File: config.mk
export PLATFORM = ihp-sg13g2
export DESIGN_NAME = ep_turn_arbiter_flat
export DESIGN_NICKNAME = d
export VERILOG_FILES = /design/src/rtl/ep_turn_arbiter_if.sv /design/src/rtl/ep_turn_arbiter.sv /design/src/flat_wrapper.sv
export SDC_FILE = /design/constraint.sdc
export NUM_CORES = 1
export LEC_CHECK = 0
export BUFFER_PORTS_ARGS = -buffer_cell sg13g2_buf_4
export CAP_MARGIN = 5
export CORE_AREA = 20 20 92 88
export DETAILED_ROUTE_END_ITERATION = 16
export DIE_AREA = 0 0 112 108
export PLACE_DENSITY_LB_ADDON = 0.05
export SETUP_SLACK_MARGIN = 0.02
export SLEW_MARGIN = 10
export SYNTH_ARGS = -nofsm -noshare
export SYNTH_HDL_FRONTEND = slang
export SYNTH_SLANG_ARGS = --single-unit
File: constraint.sdc
create_clock -name trn_clk -period 1.95 [get_ports trn_clk]
set_input_delay 0.195 -clock trn_clk [delete_from_list [all_inputs] [get_ports trn_clk]]
set_output_delay 0.195 -clock trn_clk [all_outputs]
set_load 0.02 [all_outputs]
File: src/rtl/ep_turn_arbiter_if.sv
// Endpoint turn-arbitration bus: request/driven flags in, grant pulses and timeout status out.
interface ep_turn_arbiter_if #(
    parameter int unsigned NUM_CH = 2
);
    logic [NUM_CH-1:0] req;
    logic [NUM_CH-1:0] driven;
    logic [NUM_CH-1:0] turn;
    logic              prio_req;
    logic              prio_driven;
    logic              prio_turn;
    logic              timeout_err;
    logic [3:0]        err_ch;

    // Requester side: raises requests and reports who is driving the endpoint.
    modport master (
        output req, driven, prio_req, prio_driven,
        input  turn, prio_turn, timeout_err, err_ch
    );

    // Arbiter side.
    modport slave (
        input  req, driven, prio_req, prio_driven,
        output turn, prio_turn, timeout_err, err_ch
    );
endinterface

File: src/rtl/ep_turn_arbiter.sv
// Endpoint turn arbiter: hands out one-cycle grant pulses to a priority channel and
// NUM_CH round-robin channels, then waits for the winner to assert driven or times out.
module ep_turn_arbiter #(
    parameter int unsigned NUM_CH      = 2,
    parameter int unsigned ACK_TIMEOUT = 16
) (
    input  logic             trn_clk,
    input  logic             reset,
    ep_turn_arbiter_if.slave ep
);
    localparam int unsigned PW = (NUM_CH > 1) ? $clog2(NUM_CH) : 1;
    localparam int unsigned SW = 4;
    localparam int unsigned CW = 8;
    localparam logic [SW-1:0] PRIO_SEL  = SW'(NUM_CH);
    localparam logic [CW-1:0] CNT_LIMIT = CW'(ACK_TIMEOUT);

    typedef enum logic [1:0] {
        IDLE  = 2'd0,
        GRANT = 2'd1,
        ACK   = 2'd2
    } state_e;

    state_e            state_q;
    logic [PW-1:0]     ptr_q;
    logic              last_was_prio_q;
    logic [CW-1:0]     cnt_q;
    logic [SW-1:0]     sel_q;
    logic [NUM_CH-1:0] turn_q;
    logic              prio_turn_q;
    logic              timeout_err_q;
    logic [SW-1:0]     err_ch_q;

    logic          rr_found_c;
    logic [PW-1:0] rr_idx_c;
    logic [PW-1:0] ptr_d;
    logic          all_low_c;
    logic          any_req_c;
    logic          pick_prio_c;
    logic          ack_c;
    logic [CW-1:0] cnt_inc_c;

    // First requesting channel at or above the pointer, wrapping around.
    always_comb begin
        rr_found_c = 1'b0;
        rr_idx_c   = '0;
        for (int unsigned i = 0; i < NUM_CH; i++) begin
            if (!rr_found_c && ep.req[PW'((32'(ptr_q) + i) % NUM_CH)]) begin
                rr_found_c = 1'b1;
                rr_idx_c   = PW'((32'(ptr_q) + i) % NUM_CH);
            end
        end
    end

    assign ptr_d       = (rr_idx_c == PW'(NUM_CH - 1)) ? '0 : rr_idx_c + PW'(1);
    assign all_low_c   = ~|ep.driven && !ep.prio_driven;
    assign any_req_c   = |ep.req;
    // Priority wins unless it won last time and a round-robin channel is waiting.
    assign pick_prio_c = ep.prio_req && (!last_was_prio_q || !any_req_c);
    assign ack_c       = (sel_q == PRIO_SEL) ? ep.prio_driven : ep.driven[sel_q[PW-1:0]];
    assign cnt_inc_c   = cnt_q + CW'(1);

    // Arbitration FSM with registered grant and timeout outputs.
    always_ff @(posedge trn_clk) begin
        if (reset) begin
            state_q         <= IDLE;
            ptr_q           <= '0;
            last_was_prio_q <= 1'b0;
            cnt_q           <= '0;
            sel_q           <= '0;
            turn_q          <= '0;
            prio_turn_q     <= 1'b0;
            timeout_err_q   <= 1'b0;
            err_ch_q        <= '0;
        end else begin
            turn_q        <= '0;
            prio_turn_q   <= 1'b0;
            timeout_err_q <= 1'b0;
            case (state_q)
                IDLE: begin
                    if (all_low_c && (any_req_c || ep.prio_req)) begin
                        state_q <= GRANT;
                        if (pick_prio_c) begin
                            prio_turn_q     <= 1'b1;
                            sel_q           <= PRIO_SEL;
                            last_was_prio_q <= 1'b1;
                        end else begin
                            turn_q          <= NUM_CH'(1) << rr_idx_c;
                            sel_q           <= SW'(rr_idx_c);
                            ptr_q           <= ptr_d;
                            last_was_prio_q <= 1'b0;
                        end
                    end
                end
                GRANT: begin
                    state_q <= ACK;
                    cnt_q   <= CW'(1);
                end
                ACK: begin
                    if (ack_c) begin
                        state_q <= IDLE;
                    end else if (cnt_inc_c == CNT_LIMIT) begin
                        state_q       <= IDLE;
                        cnt_q         <= cnt_inc_c;
                        timeout_err_q <= 1'b1;
                        err_ch_q      <= sel_q;
                    end else begin
                        cnt_q <= cnt_inc_c;
                    end
                end
                default: state_q <= IDLE;
            endcase
        end
    end

    assign ep.turn        = turn_q;
    assign ep.prio_turn   = prio_turn_q;
    assign ep.timeout_err = timeout_err_q;
    assign ep.err_ch      = err_ch_q;
endmodule

File: src/flat_wrapper.sv
// flat-port wrapper written by rule: the top's interface ports become plain ports
module ep_turn_arbiter_flat 
#(
    parameter int unsigned NUM_CH      = 2,
    parameter int unsigned ACK_TIMEOUT = 16
)
  (trn_clk, reset, ep_req, ep_driven, ep_prio_req, ep_prio_driven, ep_turn, ep_prio_turn, ep_timeout_err, ep_err_ch);
  ep_turn_arbiter_if #(.NUM_CH(NUM_CH)) ep_i ();
  input  logic trn_clk;
  input  logic reset;
  input wire logic [$bits(ep_i.req)-1:0] ep_req;
  input wire logic [$bits(ep_i.driven)-1:0] ep_driven;
  input wire logic [$bits(ep_i.prio_req)-1:0] ep_prio_req;
  input wire logic [$bits(ep_i.prio_driven)-1:0] ep_prio_driven;
  output wire logic [$bits(ep_i.turn)-1:0] ep_turn;
  output wire logic [$bits(ep_i.prio_turn)-1:0] ep_prio_turn;
  output wire logic [$bits(ep_i.timeout_err)-1:0] ep_timeout_err;
  output wire logic [$bits(ep_i.err_ch)-1:0] ep_err_ch;
  assign ep_i.req = ep_req;
  assign ep_i.driven = ep_driven;
  assign ep_i.prio_req = ep_prio_req;
  assign ep_i.prio_driven = ep_prio_driven;
  assign ep_turn = ep_i.turn;
  assign ep_prio_turn = ep_i.prio_turn;
  assign ep_timeout_err = ep_i.timeout_err;
  assign ep_err_ch = ep_i.err_ch;
  ep_turn_arbiter #(.NUM_CH(NUM_CH), .ACK_TIMEOUT(ACK_TIMEOUT)) u_core (.trn_clk(trn_clk), .reset(reset), .ep(ep_i));
endmodule
File: ihp-sg13g2_excerpts/config.mk
# Some lines of ihp-sg13g2/config.mk
# A value set with ?= is a default, which the design's own settings replace.
export DONT_USE_CELLS += \
sg13g2_lgcp_1 \
sg13g2_sighold \
sg13g2_slgcp_1 \
sg13g2_dfrbp_2
export CORE_MARGIN ?= 17.5
export PLACE_DENSITY ?= 0.65
export MIN_ROUTING_LAYER    ?= Metal2
export MAX_ROUTING_LAYER    ?= Metal5
File: ihp-sg13g2_excerpts/tech.lef
# Some lines of ihp-sg13g2/lef/sg13g2_tech.lef
LAYER Metal1
  TYPE ROUTING ;
  DIRECTION HORIZONTAL ;
  PITCH 0.42 ;
  WIDTH 0.16 ;
END Metal1
LAYER Metal2
  TYPE ROUTING ;
  DIRECTION VERTICAL ;
  PITCH 0.48 ;
  WIDTH 0.20 ;
END Metal2
LAYER Metal3
  TYPE ROUTING ;
  DIRECTION HORIZONTAL ;
  PITCH 0.42 ;
  WIDTH 0.20 ;
END Metal3
LAYER Metal4
  TYPE ROUTING ;
  DIRECTION VERTICAL ;
  PITCH 0.48 ;
  WIDTH 0.20 ;
END Metal4
LAYER Metal5
  TYPE ROUTING ;
  DIRECTION HORIZONTAL ;
  PITCH 0.42 ;
  WIDTH 0.20 ;
END Metal5
# Some lines of ihp-sg13g2/lef/sg13g2_stdcell.lef
SITE CoreSite
  CLASS CORE ;
  SIZE 0.48 BY 3.78 ;
END CoreSite
File: ihp-sg13g2_excerpts/setRC.tcl
# Some lines of ihp-sg13g2/setRC.tcl
# Resistance in kohm and capacitance in pF, per um of wire. Final timing uses extracted values instead.
set_layer_rc -layer Metal2 -resistance 2.53519E-03 -capacitance 1.69121E-04
set_layer_rc -layer Metal3 -resistance 1.54329E-03 -capacitance 1.82832E-04
set_layer_rc -layer Metal4 -resistance 6.31424E-04 -capacitance 1.66454E-04
set_layer_rc -layer Metal5 -resistance 6.84051E-04 -capacitance 8.57431E-05
set_wire_rc -signal -resistance 2.07259E-03 -capacitance 1.73072E-04
set_wire_rc -clock -resistance 2.48603E-03 -capacitance 1.44812E-04
File: ihp-sg13g2_excerpts/cells.lib
/* Excerpt of the cell library that the flow read, with its values unchanged. It holds, for a
   selection of cell families, the type with the most instances after synthesis of the first run. It
   also covers part of the worst setup path after layout of the first run. Delay tables are given
   for some arcs of that path, cut to the rows and columns near its slews and loads. Where several
   tables fit an arc's edges, the slowest sets its delay; tables that set no delay on this path are
   left out. Everything else is left out. */
/* ihp-sg13g2/lib/sg13g2_stdcell_typ_1p20V_25C.lib */
library (sg13g2_stdcell_typ_1p20V_25C) {
  delay_model : table_lookup;
  capacitive_load_unit (1,pf);
  leakage_power_unit : "1pW";
  time_unit : "1ns";
  voltage_unit : "1V";
  nom_temperature : 25;
  nom_voltage : 1.2;
  operating_conditions (sg13g2_stdcell_typ_1p20V_25C) {
    process : 1;
    temperature : 25;
    voltage : 1.2;
  }
  lu_table_template (TIMING_DELAY_7x7ds1) {
    variable_1 : input_net_transition;
    variable_2 : total_output_net_capacitance;
  }
  cell (sg13g2_dfrbpq_1) {
    area : 48.9888;
    cell_leakage_power : 510.516;
    pin (Q) {
      direction : "output";
      function : "IQ";
      timing () {
        related_pin : "CLK";
        timing_sense : non_unate;
        timing_type : rising_edge;
        cell_rise (TIMING_DELAY_7x7ds1) {
          index_1 ("0.0186, 0.0966, 0.174");
          index_2 ("0.001, 0.0234");
          values ( \
            "0.156312, 0.221556", \
            "0.193883, 0.259702", \
            "0.219552, 0.28525" \
          );
        }
      }
    }
    pin (CLK) {
      direction : "input";
      capacitance : 0.00276968;
    }
    pin (D) {
      direction : "input";
      capacitance : 0.00141962;
    }
    pin (RESET_B) {
      direction : "input";
      capacitance : 0.00508666;
    }
    ff (IQ,IQN) {
      clear : "RESET_B'";
      clocked_on : "CLK";
      next_state : "D";
    }
  }
  cell (sg13g2_mux2_1) {
    area : 18.144;
    cell_leakage_power : 246.339;
    pin (X) {
      direction : "output";
      function : "(!S*A0)+(S*A1)";
      timing () {
        related_pin : "S";
        timing_sense : negative_unate;
        timing_type : combinational;
        when : "(A0 * !A1)";
        cell_fall (TIMING_DELAY_7x7ds1) {
          index_1 ("0.0966, 0.174, 0.3294");
          index_2 ("0.001, 0.0234");
          values ( \
            "0.171992, 0.237997", \
            "0.193266, 0.259153", \
            "0.223782, 0.289763" \
          );
        }
      }
    }
    pin (A0) {
      direction : "input";
      capacitance : 0.00278055;
    }
    pin (A1) {
      direction : "input";
      capacitance : 0.00288461;
    }
    pin (S) {
      direction : "input";
      capacitance : 0.00505031;
    }
  }
  cell (sg13g2_nand2_1) {
    area : 7.2576;
    pin (Y) {
      direction : "output";
      function : "!(A*B)";
      timing () {
        related_pin : "A";
        timing_sense : negative_unate;
        timing_type : combinational;
        cell_fall (TIMING_DELAY_7x7ds1) {
          index_1 ("0.0966, 0.174, 0.3294");
          index_2 ("0.001, 0.0234");
          values ( \
            "0.0529312, 0.165599", \
            "0.0657727, 0.201198", \
            "0.083334, 0.257155" \
          );
        }
      }
    }
    pin (A) {
      direction : "input";
      capacitance : 0.00288593;
    }
    pin (B) {
      direction : "input";
      capacitance : 0.00297812;
    }
  }
  cell (sg13g2_nor2_1) {
    area : 7.2576;
    cell_leakage_power : 82.9235;
    pin (Y) {
      direction : "output";
      function : "!(A+B)";
    }
    pin (A) {
      direction : "input";
      capacitance : 0.00304068;
    }
    pin (B) {
      direction : "input";
      capacitance : 0.00291906;
    }
  }
  cell (sg13g2_nor2b_1) {
    area : 9.072;
    pin (Y) {
      direction : "output";
      function : "!(A+!B_N)";
      timing () {
        related_pin : "B_N";
        timing_sense : positive_unate;
        timing_type : combinational;
        cell_rise (TIMING_DELAY_7x7ds1) {
          index_1 ("0.0966, 0.174, 0.3294");
          index_2 ("0.001, 0.0234");
          values ( \
            "0.105429, 0.236985", \
            "0.126989, 0.258726", \
            "0.15766, 0.290193" \
          );
        }
      }
    }
    pin (A) {
      direction : "input";
      capacitance : 0.00292348;
    }
    pin (B_N) {
      direction : "input";
      capacitance : 0.00226593;
    }
  }
  cell (sg13g2_nor3_1) {
    area : 9.072;
    pin (Y) {
      direction : "output";
      function : "!(A+B+C)";
      timing () {
        related_pin : "C";
        timing_sense : negative_unate;
        timing_type : combinational;
        cell_rise (TIMING_DELAY_7x7ds1) {
          index_1 ("0.0186, 0.0966, 0.174");
          index_2 ("0.001, 0.0234");
          values ( \
            "0.05497, 0.255903", \
            "0.079928, 0.28532", \
            "0.0963977, 0.315647" \
          );
        }
      }
    }
    pin (A) {
      direction : "input";
      capacitance : 0.00301098;
    }
    pin (B) {
      direction : "input";
      capacitance : 0.00302226;
    }
    pin (C) {
      direction : "input";
      capacitance : 0.00289876;
    }
  }
}
; ---- Cells and area after synthesis of the first run, for the excerpt's cell types
[synth_cell_usage]
columns = cell_type, count, total_area_um2
row1 = dfrbpq_1, 19, 930.8
row2 = nor2_1, 13, 94.3
row3 = mux2_1, 10, 181.4
row4 = nand2_1, 8, 58.1
row5 = nor2b_1, 7, 63.5
row6 = nor3_1, 7, 63.5
row7 = other types (21), 44, 468.1
row8 = total, 108, 1859.8

; ---- Cell delays on the worst setup path of the routed design of the first run
; Extracted parasitics: loads include the wires, and delays are computed at the effective capacitance, not at the whole load.
[layout_launch]
path_kind = reg2reg
launch_clk_at_ns = 0.1858
[layout_arcs]
columns = cell_type, pins, edges, wire_delay_in_ns, input_transition_ns, output_load_pF, cell_delay_ns, out_arrival_ns
row1 = dfrbpq_1, CLK -> Q, rise -> rise, 0.0000, 0.0405, 0.0234, 0.2320, 0.4178
row2 = nor2b_1, B_N -> Y, rise -> rise, 0.0003, 0.1009, 0.0182, 0.2074, 0.6255
row3 = nand2_1, A -> Y, rise -> fall, 0.0002, 0.1684, 0.0073, 0.1022, 0.7279
row4 = nor3_1, C -> Y, fall -> rise, 0.0000, 0.0757, 0.0191, 0.2384, 0.9664
row5 = mux2_1, S -> X, rise -> fall, 0.0004, 0.2687, 0.0017, 0.2139, 1.1806
[layout_capture]
arrival_ns = 1.1806
required_time_ns = 2.0190
setup_slack_ns = 0.8384

==> metrics, run 1 <==
outcome finished clean; Antenna Cells 0; htree depth 2; Cell variety after synth 27; Reg clk slew, reported paths 0.04 ns; Via density 5.33; gr ovfl total 0; # IOs 16; clk buf depth 2; Seq/Total Area, Yosys 50.0%; Tot GR Track Use 3.80%; CP Launch Type flop; Initial Util 40.5%; pwr dens 336 mW/mm^2; Setup TNS 0 ns; Slowest-stage cell, CP nor3_1; Fin Hold WS 0.157 ns; row cnt 17; Cell Chain, Critical Path nor2b_1 -> nand2_1 -> nor3_1 -> mux2_1; DPL Wire Length 2340 um; Hold Crit Class in -> reg; measured slew at the worst slew-check pin 0.269 ns; chip width 112 um; die height 108 um; Final setup viols 0; #FFs+latches synth 19; antenna violations before repair 0; clock tree sinks 19; post-cts sizing count 0; slowest cell delay on critical path 0.24 ns; kind of critical path reg -> reg; Routed Antenna Nets 0; arrival time at the worst endpoint 1.18 ns; first-pass GRT wire length 5100 um; Mapped Avg Cell Area 17.2 sq um; Post-Syn Instances 108; Tmin final 1.11 ns; final max-slew violation count 0; max-fanout violation count 0; CTS Hold Bufs 0; Final Hold Vio Count 0; largest net degree at the start of global routing 9; crit share post-route 57.0%; critical-path maximum fanout 4; RSZ-0062 raised after global routing false; die area 0.0121 sq mm; Slew headroom 89.3%; CTS tree built; CP Capture Type flop; postcts setup bufs 0; Worst VDD drop 1.62 mV; Max Clock Skew 0.00405 ns; Yosys warning count 1; core box area 0.00460 sq mm; vias in the first global route 874; drt total wl 2890 um; clock latency on the worst-skew pair 0.19 ns; CTS root buffer buf_4; nets 153; Area Overhead vs Synth 20.9%; Post-Syn Area 0.00186 sq mm; # Taps 0; First-pass DRT Iterations 4; Max Cap Violations 0; # port buffers 13; first-iteration detailed-routing DRC count 40; total power 0.756 mW; Max Fclk 900 MHz; fill count 265; final RePlAce weighted congestion 0.485; DR vias 767; share of layout cells above drive strength 1 17.4%; DRC 0; WP data required 2.02 ns; DR WL/cell 20.1 um; total CTS buffers 5; Leak 157 nW
-- cell usage after synthesis --
library cell / n / area [sq um]
nor2b_2: 1 / 12.7
dfrbpq_1: 19 / 931
buf_2: 1 / 9.07
or4_1: 1 / 14.5
a21oi_2: 1 / 14.5
nor2_1: 13 / 94.3
mux2_1: 10 / 181
nor3_1: 7 / 63.5
nor4_2: 2 / 43.5
tiehi: 1 / 7.26
a21oi_1: 3 / 27.2
and2_1: 7 / 63.5
tielo: 1 / 7.26
nor4_1: 1 / 10.9
nor2b_1: 7 / 63.5
buf_1: 3 / 21.8
inv_1: 7 / 38.1
nand2_1: 8 / 58.1
nand2b_1: 2 / 18.1
o21ai_1: 2 / 18.1
and4_1: 2 / 29.0
nand4_1: 2 / 21.8
and3_1: 1 / 12.7
a221oi_1: 2 / 29.0
nor3_2: 1 / 16.3
mux2_2: 2 / 39.9
or3_1: 1 / 12.7
-- placed cells by master, fill, tap and decap left out --
| master | instances |
|---|---|
| dfrbpq_1 | 19 |
| tiehi | 19 |
| buf_4 | 18 |
| nor2_1 | 13 |
| mux2_1 | 10 |
| inv_1 | 8 |
| nand2_1 | 8 |
| nor2b_1 | 7 |
| and2_1 | 7 |
| nor3_1 | 7 |
| a21oi_1 | 3 |
| and4_1 | 2 |
| o21ai_1 | 2 |
| a221oi_1 | 2 |
| mux2_2 | 2 |
| nand2b_1 | 2 |
| nand4_1 | 2 |
| nor4_2 | 2 |
| tielo | 2 |
| buf_1 | 2 |
| nor4_1 | 1 |
| or4_1 | 1 |
| nor3_2 | 1 |
| a21oi_2 | 1 |
| and3_1 | 1 |
| nor2b_2 | 1 |
| or3_1 | 1 |
-- sequential cells by signal, summed over array words and instances (netlist names) --
name                   flops
u_core.cnt_q               8
u_core.ep.err_ch           2
u_core.ep.turn             2
u_core.sel_q               2
u_core.state_q             2
u_core.ep.prio_turn        1
u_core.ep.timeout_err      1
u_core.ptr_q               1
-- critical path: cells and delay by family (launching register included) --
kind / cells / cell delay (ns)
mux: 1 / 0.21
flops: 1 / 0.23
simple gates: 3 / 0.55
-- kinds of logic (layout without fill, tap and decap cells) --
logic type,after synthesis,count (layout),synth area share (%)
muxes,12,12,11.9
buffers and inverters,11,28,3.71
other,2,21,0.780
DFF,19,19,50.0
AOI/OAI and AO/OA,8,8,4.78
and+or+nand+nor,56,56,28.8
-- area by class of cell --
class                   count  area, sq um  share of cell area [%]
multi-input cells          76          846                    37.6
inverters                   7         38.1                    1.69
repair buffers             15          203                    9.04
flip-flops and latches     19          931                    41.4
clock inverters             1         5.44                   0.242
tie cells                  21          152                    6.78
clock buffers               5         72.6                    3.23
-- layer usage --
layer / routed length, um / vias up / global-route usage, %
Metal2: 1490 / 329 / 8.58
Metal4: 21 / 0 / 0
Metal3: 1370 / 4 / 6.79
Metal1: - / 434 / -
Metal5: 0 / - / 0
-- worst paths after layout --
path	start	endpoint	slack, ns	depth (start not counted)
setup / recovery	u_core.state_q[1]	u_core.ep.err_ch[0]	0.84	4
hold / removal	reset	u_core.state_q[1]	0.16	2
setup reg to reg	u_core.state_q[1]	u_core.ep.err_ch[0]	0.84	4
hold reg to reg	u_core.ptr_q	u_core.ptr_q	0.35	2
-- report_power, final --
group / switching [mW] / internal [mW]
Sequential: 0.00203 / 0.532
Clock: 0.0830 / 0.0956
Combinational: 0.0262 / 0.0175
-- per-stage QoR --
stage | area (sq um) | instances | setup slack, ns | util [%]
after global placement | 2170 | 138 | 0.875 | 47.2
final | 2250 | 144 | 0.838 | 48.9
after detailed placement | 2170 | 138 | 0.863 | 47.2
after CTS | 2250 | 144 | 0.843 | 48.9
after global routing | 2250 | 144 | 0.743 | 48.9
after floorplan | 2000 | 127 | 0.994 | -
Power figures use the tool's default switching activity.
==> run 2: changes to the inputs <==
==> constraint.sdc (replaced) <==
create_clock -name trn_clk -period 1.1 [get_ports trn_clk]
set_input_delay 0.11 -clock trn_clk [delete_from_list [all_inputs] [get_ports trn_clk]]
set_output_delay 0.11 -clock trn_clk [all_outputs]
set_load 0.02 [all_outputs]
==> metrics, run 2 (synthesized netlist as in run 1, its figures left out) <==
family with the most delay on the worst path simple AND/OR/NAND/NOR gates; DPL Wire Length 2430 um (+3.8%); antenna violations before repair 0 (unchanged); row cnt 17 (unchanged); Slew headroom 91.3% (+2.1 points); Worst VDD drop 2.70 mV (+67%); max reg flops 8 (unchanged); die area 0.0121 sq mm (unchanged); Setup TNS 0 ns (unchanged); Hold Crit Class in -> reg; buffer and inverter count on the worst path 0 (unchanged); Max Clock Skew 0.00550 ns (+0.00144 ns); total power 1.35 mW (+79%); fin worst setup slack 0.0787 ns (-0.760 ns); Tot GR Track Use 3.80% (unchanged); CTS root buffer buf_4; kind of critical path reg -> reg; Max Cap Violations 0 (unchanged); # port buffers 13 (unchanged); largest net degree at the start of global routing 9 (unchanged); htree depth 2 (unchanged); Antenna Cells 0 (unchanged); core box area 0.00460 sq mm (unchanged); Via density 5.40 (+1.4%); Fin Hold WS 0.0739 ns (-0.0829 ns); Reg clk slew, reported paths 0.04 ns (about the same); critical-path maximum fanout 5 (+1); reg-to-reg setup timing slack 0.08 ns (-0.76 ns); Placement Cell Area 0.00220 sq mm (+1.3%); CTS tree built; Routed Antenna Nets 0 (unchanged); max-fanout violation count 0 (unchanged); First-pass DRT Iterations 4 (unchanged); post-cts sizing count 0 (unchanged); first-iteration detailed-routing DRC count 53 (+33%); Final setup viols 0 (unchanged); Post-Layout Cell Count 148 (+2.8%); total CTS buffers 5 (unchanged); Critical Path Sink u_core.sel_q[0]; final max-slew violation count 0 (unchanged); chip width 112 um (unchanged); outcome finished clean; # IOs 16 (unchanged); DR WL/cell 20.4 um (+1.8%); slowest cell delay on critical path 0.23 ns (about the same); Crit path depth 4 (unchanged); multi-input logic area 856 sq um (+1.3%); DRC 0 (unchanged); fill count 268 (+1.1%); die height 108 um (unchanged); Util after Layout 49.8% (+0.87 points); Cell Chain, Critical Path or4_1 -> nor3_2 -> mux2_2 -> nor2b_1; CP Launch Type flop; # placed instances 142 (+2.9%); clk buf depth 2 (unchanged); most frequent cells in the layout dfrbpq_1 (19), tiehi (19), buf_4 (18); worst r2r path cells 4 (unchanged); Leak 154 nW (-2.1%); gr ovfl total 0 (unchanged); RR Endpoint u_core.sel_q[0]; Initial Util 40.5% (unchanged); r2r startpoint u_core.state_q[0]; Area Overhead vs Synth 23.0%; nets 157 (+2.6%); # Taps 0 (unchanged); register area 931 sq um (unchanged); clock tree sinks 19 (unchanged); Final Hold Vio Count 0 (unchanged); DR vias 799 (+4.2%); measured slew at the worst slew-check pin 0.217 ns (-0.0516 ns); final RePlAce weighted congestion 0.483 (-0.41%); crit path launch u_core.state_q[0]; Tmin final 1.02 ns (-0.0904 ns); crit share post-route 92.8% (+36 points); cell area after layout 0.00229 sq mm (+1.8%); arrival time at the worst endpoint 1.09 ns (-0.09 ns); hold path start reset; share of layout cells above drive strength 1 18.9% (+1.6 points); postcts setup bufs 0 (unchanged); Slowest-stage cell, CP or4_1; WP data required 1.17 ns (-0.85 ns); clock latency on the worst-skew pair 0.19 ns (about the same); vias in the first global route 871 (-0.34%); CTS Hold Bufs 0 (unchanged); Place WS 0.0584 ns (-0.805 ns); pwr dens 591 mW/mm^2 (+76%); Biggest register u_core.cnt_q; CP Capture Type flop; drt total wl 3020 um (+4.7%); Max Fclk 979 MHz (+8.9%); RSZ-0062 raised after global routing false; first-pass GRT wire length 4950 um (-3.0%)
==> run 2: cell types whose count changed in the layout (fill, tap and decap cells not counted) <==
cell     delta
nor3_2      +1
and3_1      -1
nor2b_2     +1
buf_1       +4
and3_2      +1
nor3_1      -1
nor2b_1     -1
==> run 2: final cells by class <==
class,instances,share of cell area (%)
clock inverter,1,0.238
multi-input combinational,76,37.4
inverter,7,1.67
tie,21,6.66
timing repair buffer,19,10.2
clock buffer,5,3.17
sequential,19,40.7
==> run 2: how the worst min path moves through the flow <==
| stage | slack [ns] | cells past startpoint | endpoint |
|---|---|---|---|
| final | 0.07 | 2 | u_core.state_q[1] |
| after global routing | 0.07 | 2 | u_core.state_q[1] |
| after floorplan | 0.17 | 1 | u_core.state_q[0] |
| after global placement | 0.27 | 2 | u_core.state_q[1] |
| after detailed placement | 0.27 | 2 | u_core.state_q[1] |
| after CTS | 0.07 | 2 | u_core.state_q[1] |
==> run 2: metal layers <==
layer	part of all wire, %	GRT usage [%]	routed length [um]	vias up
Metal3	48	6.79	1440	10
Metal4	1.7	0	52	0
Metal5	0	0	0	-
Metal2	51	8.58	1530	346
Metal1	-	-	-	443
==> run 2: power breakdown <==
group          switching [mW]  internal (mW)  total [mW]
Sequential            0.00271          0.942       0.945
Combinational          0.0480         0.0324      0.0804
Clock                   0.156          0.170       0.326
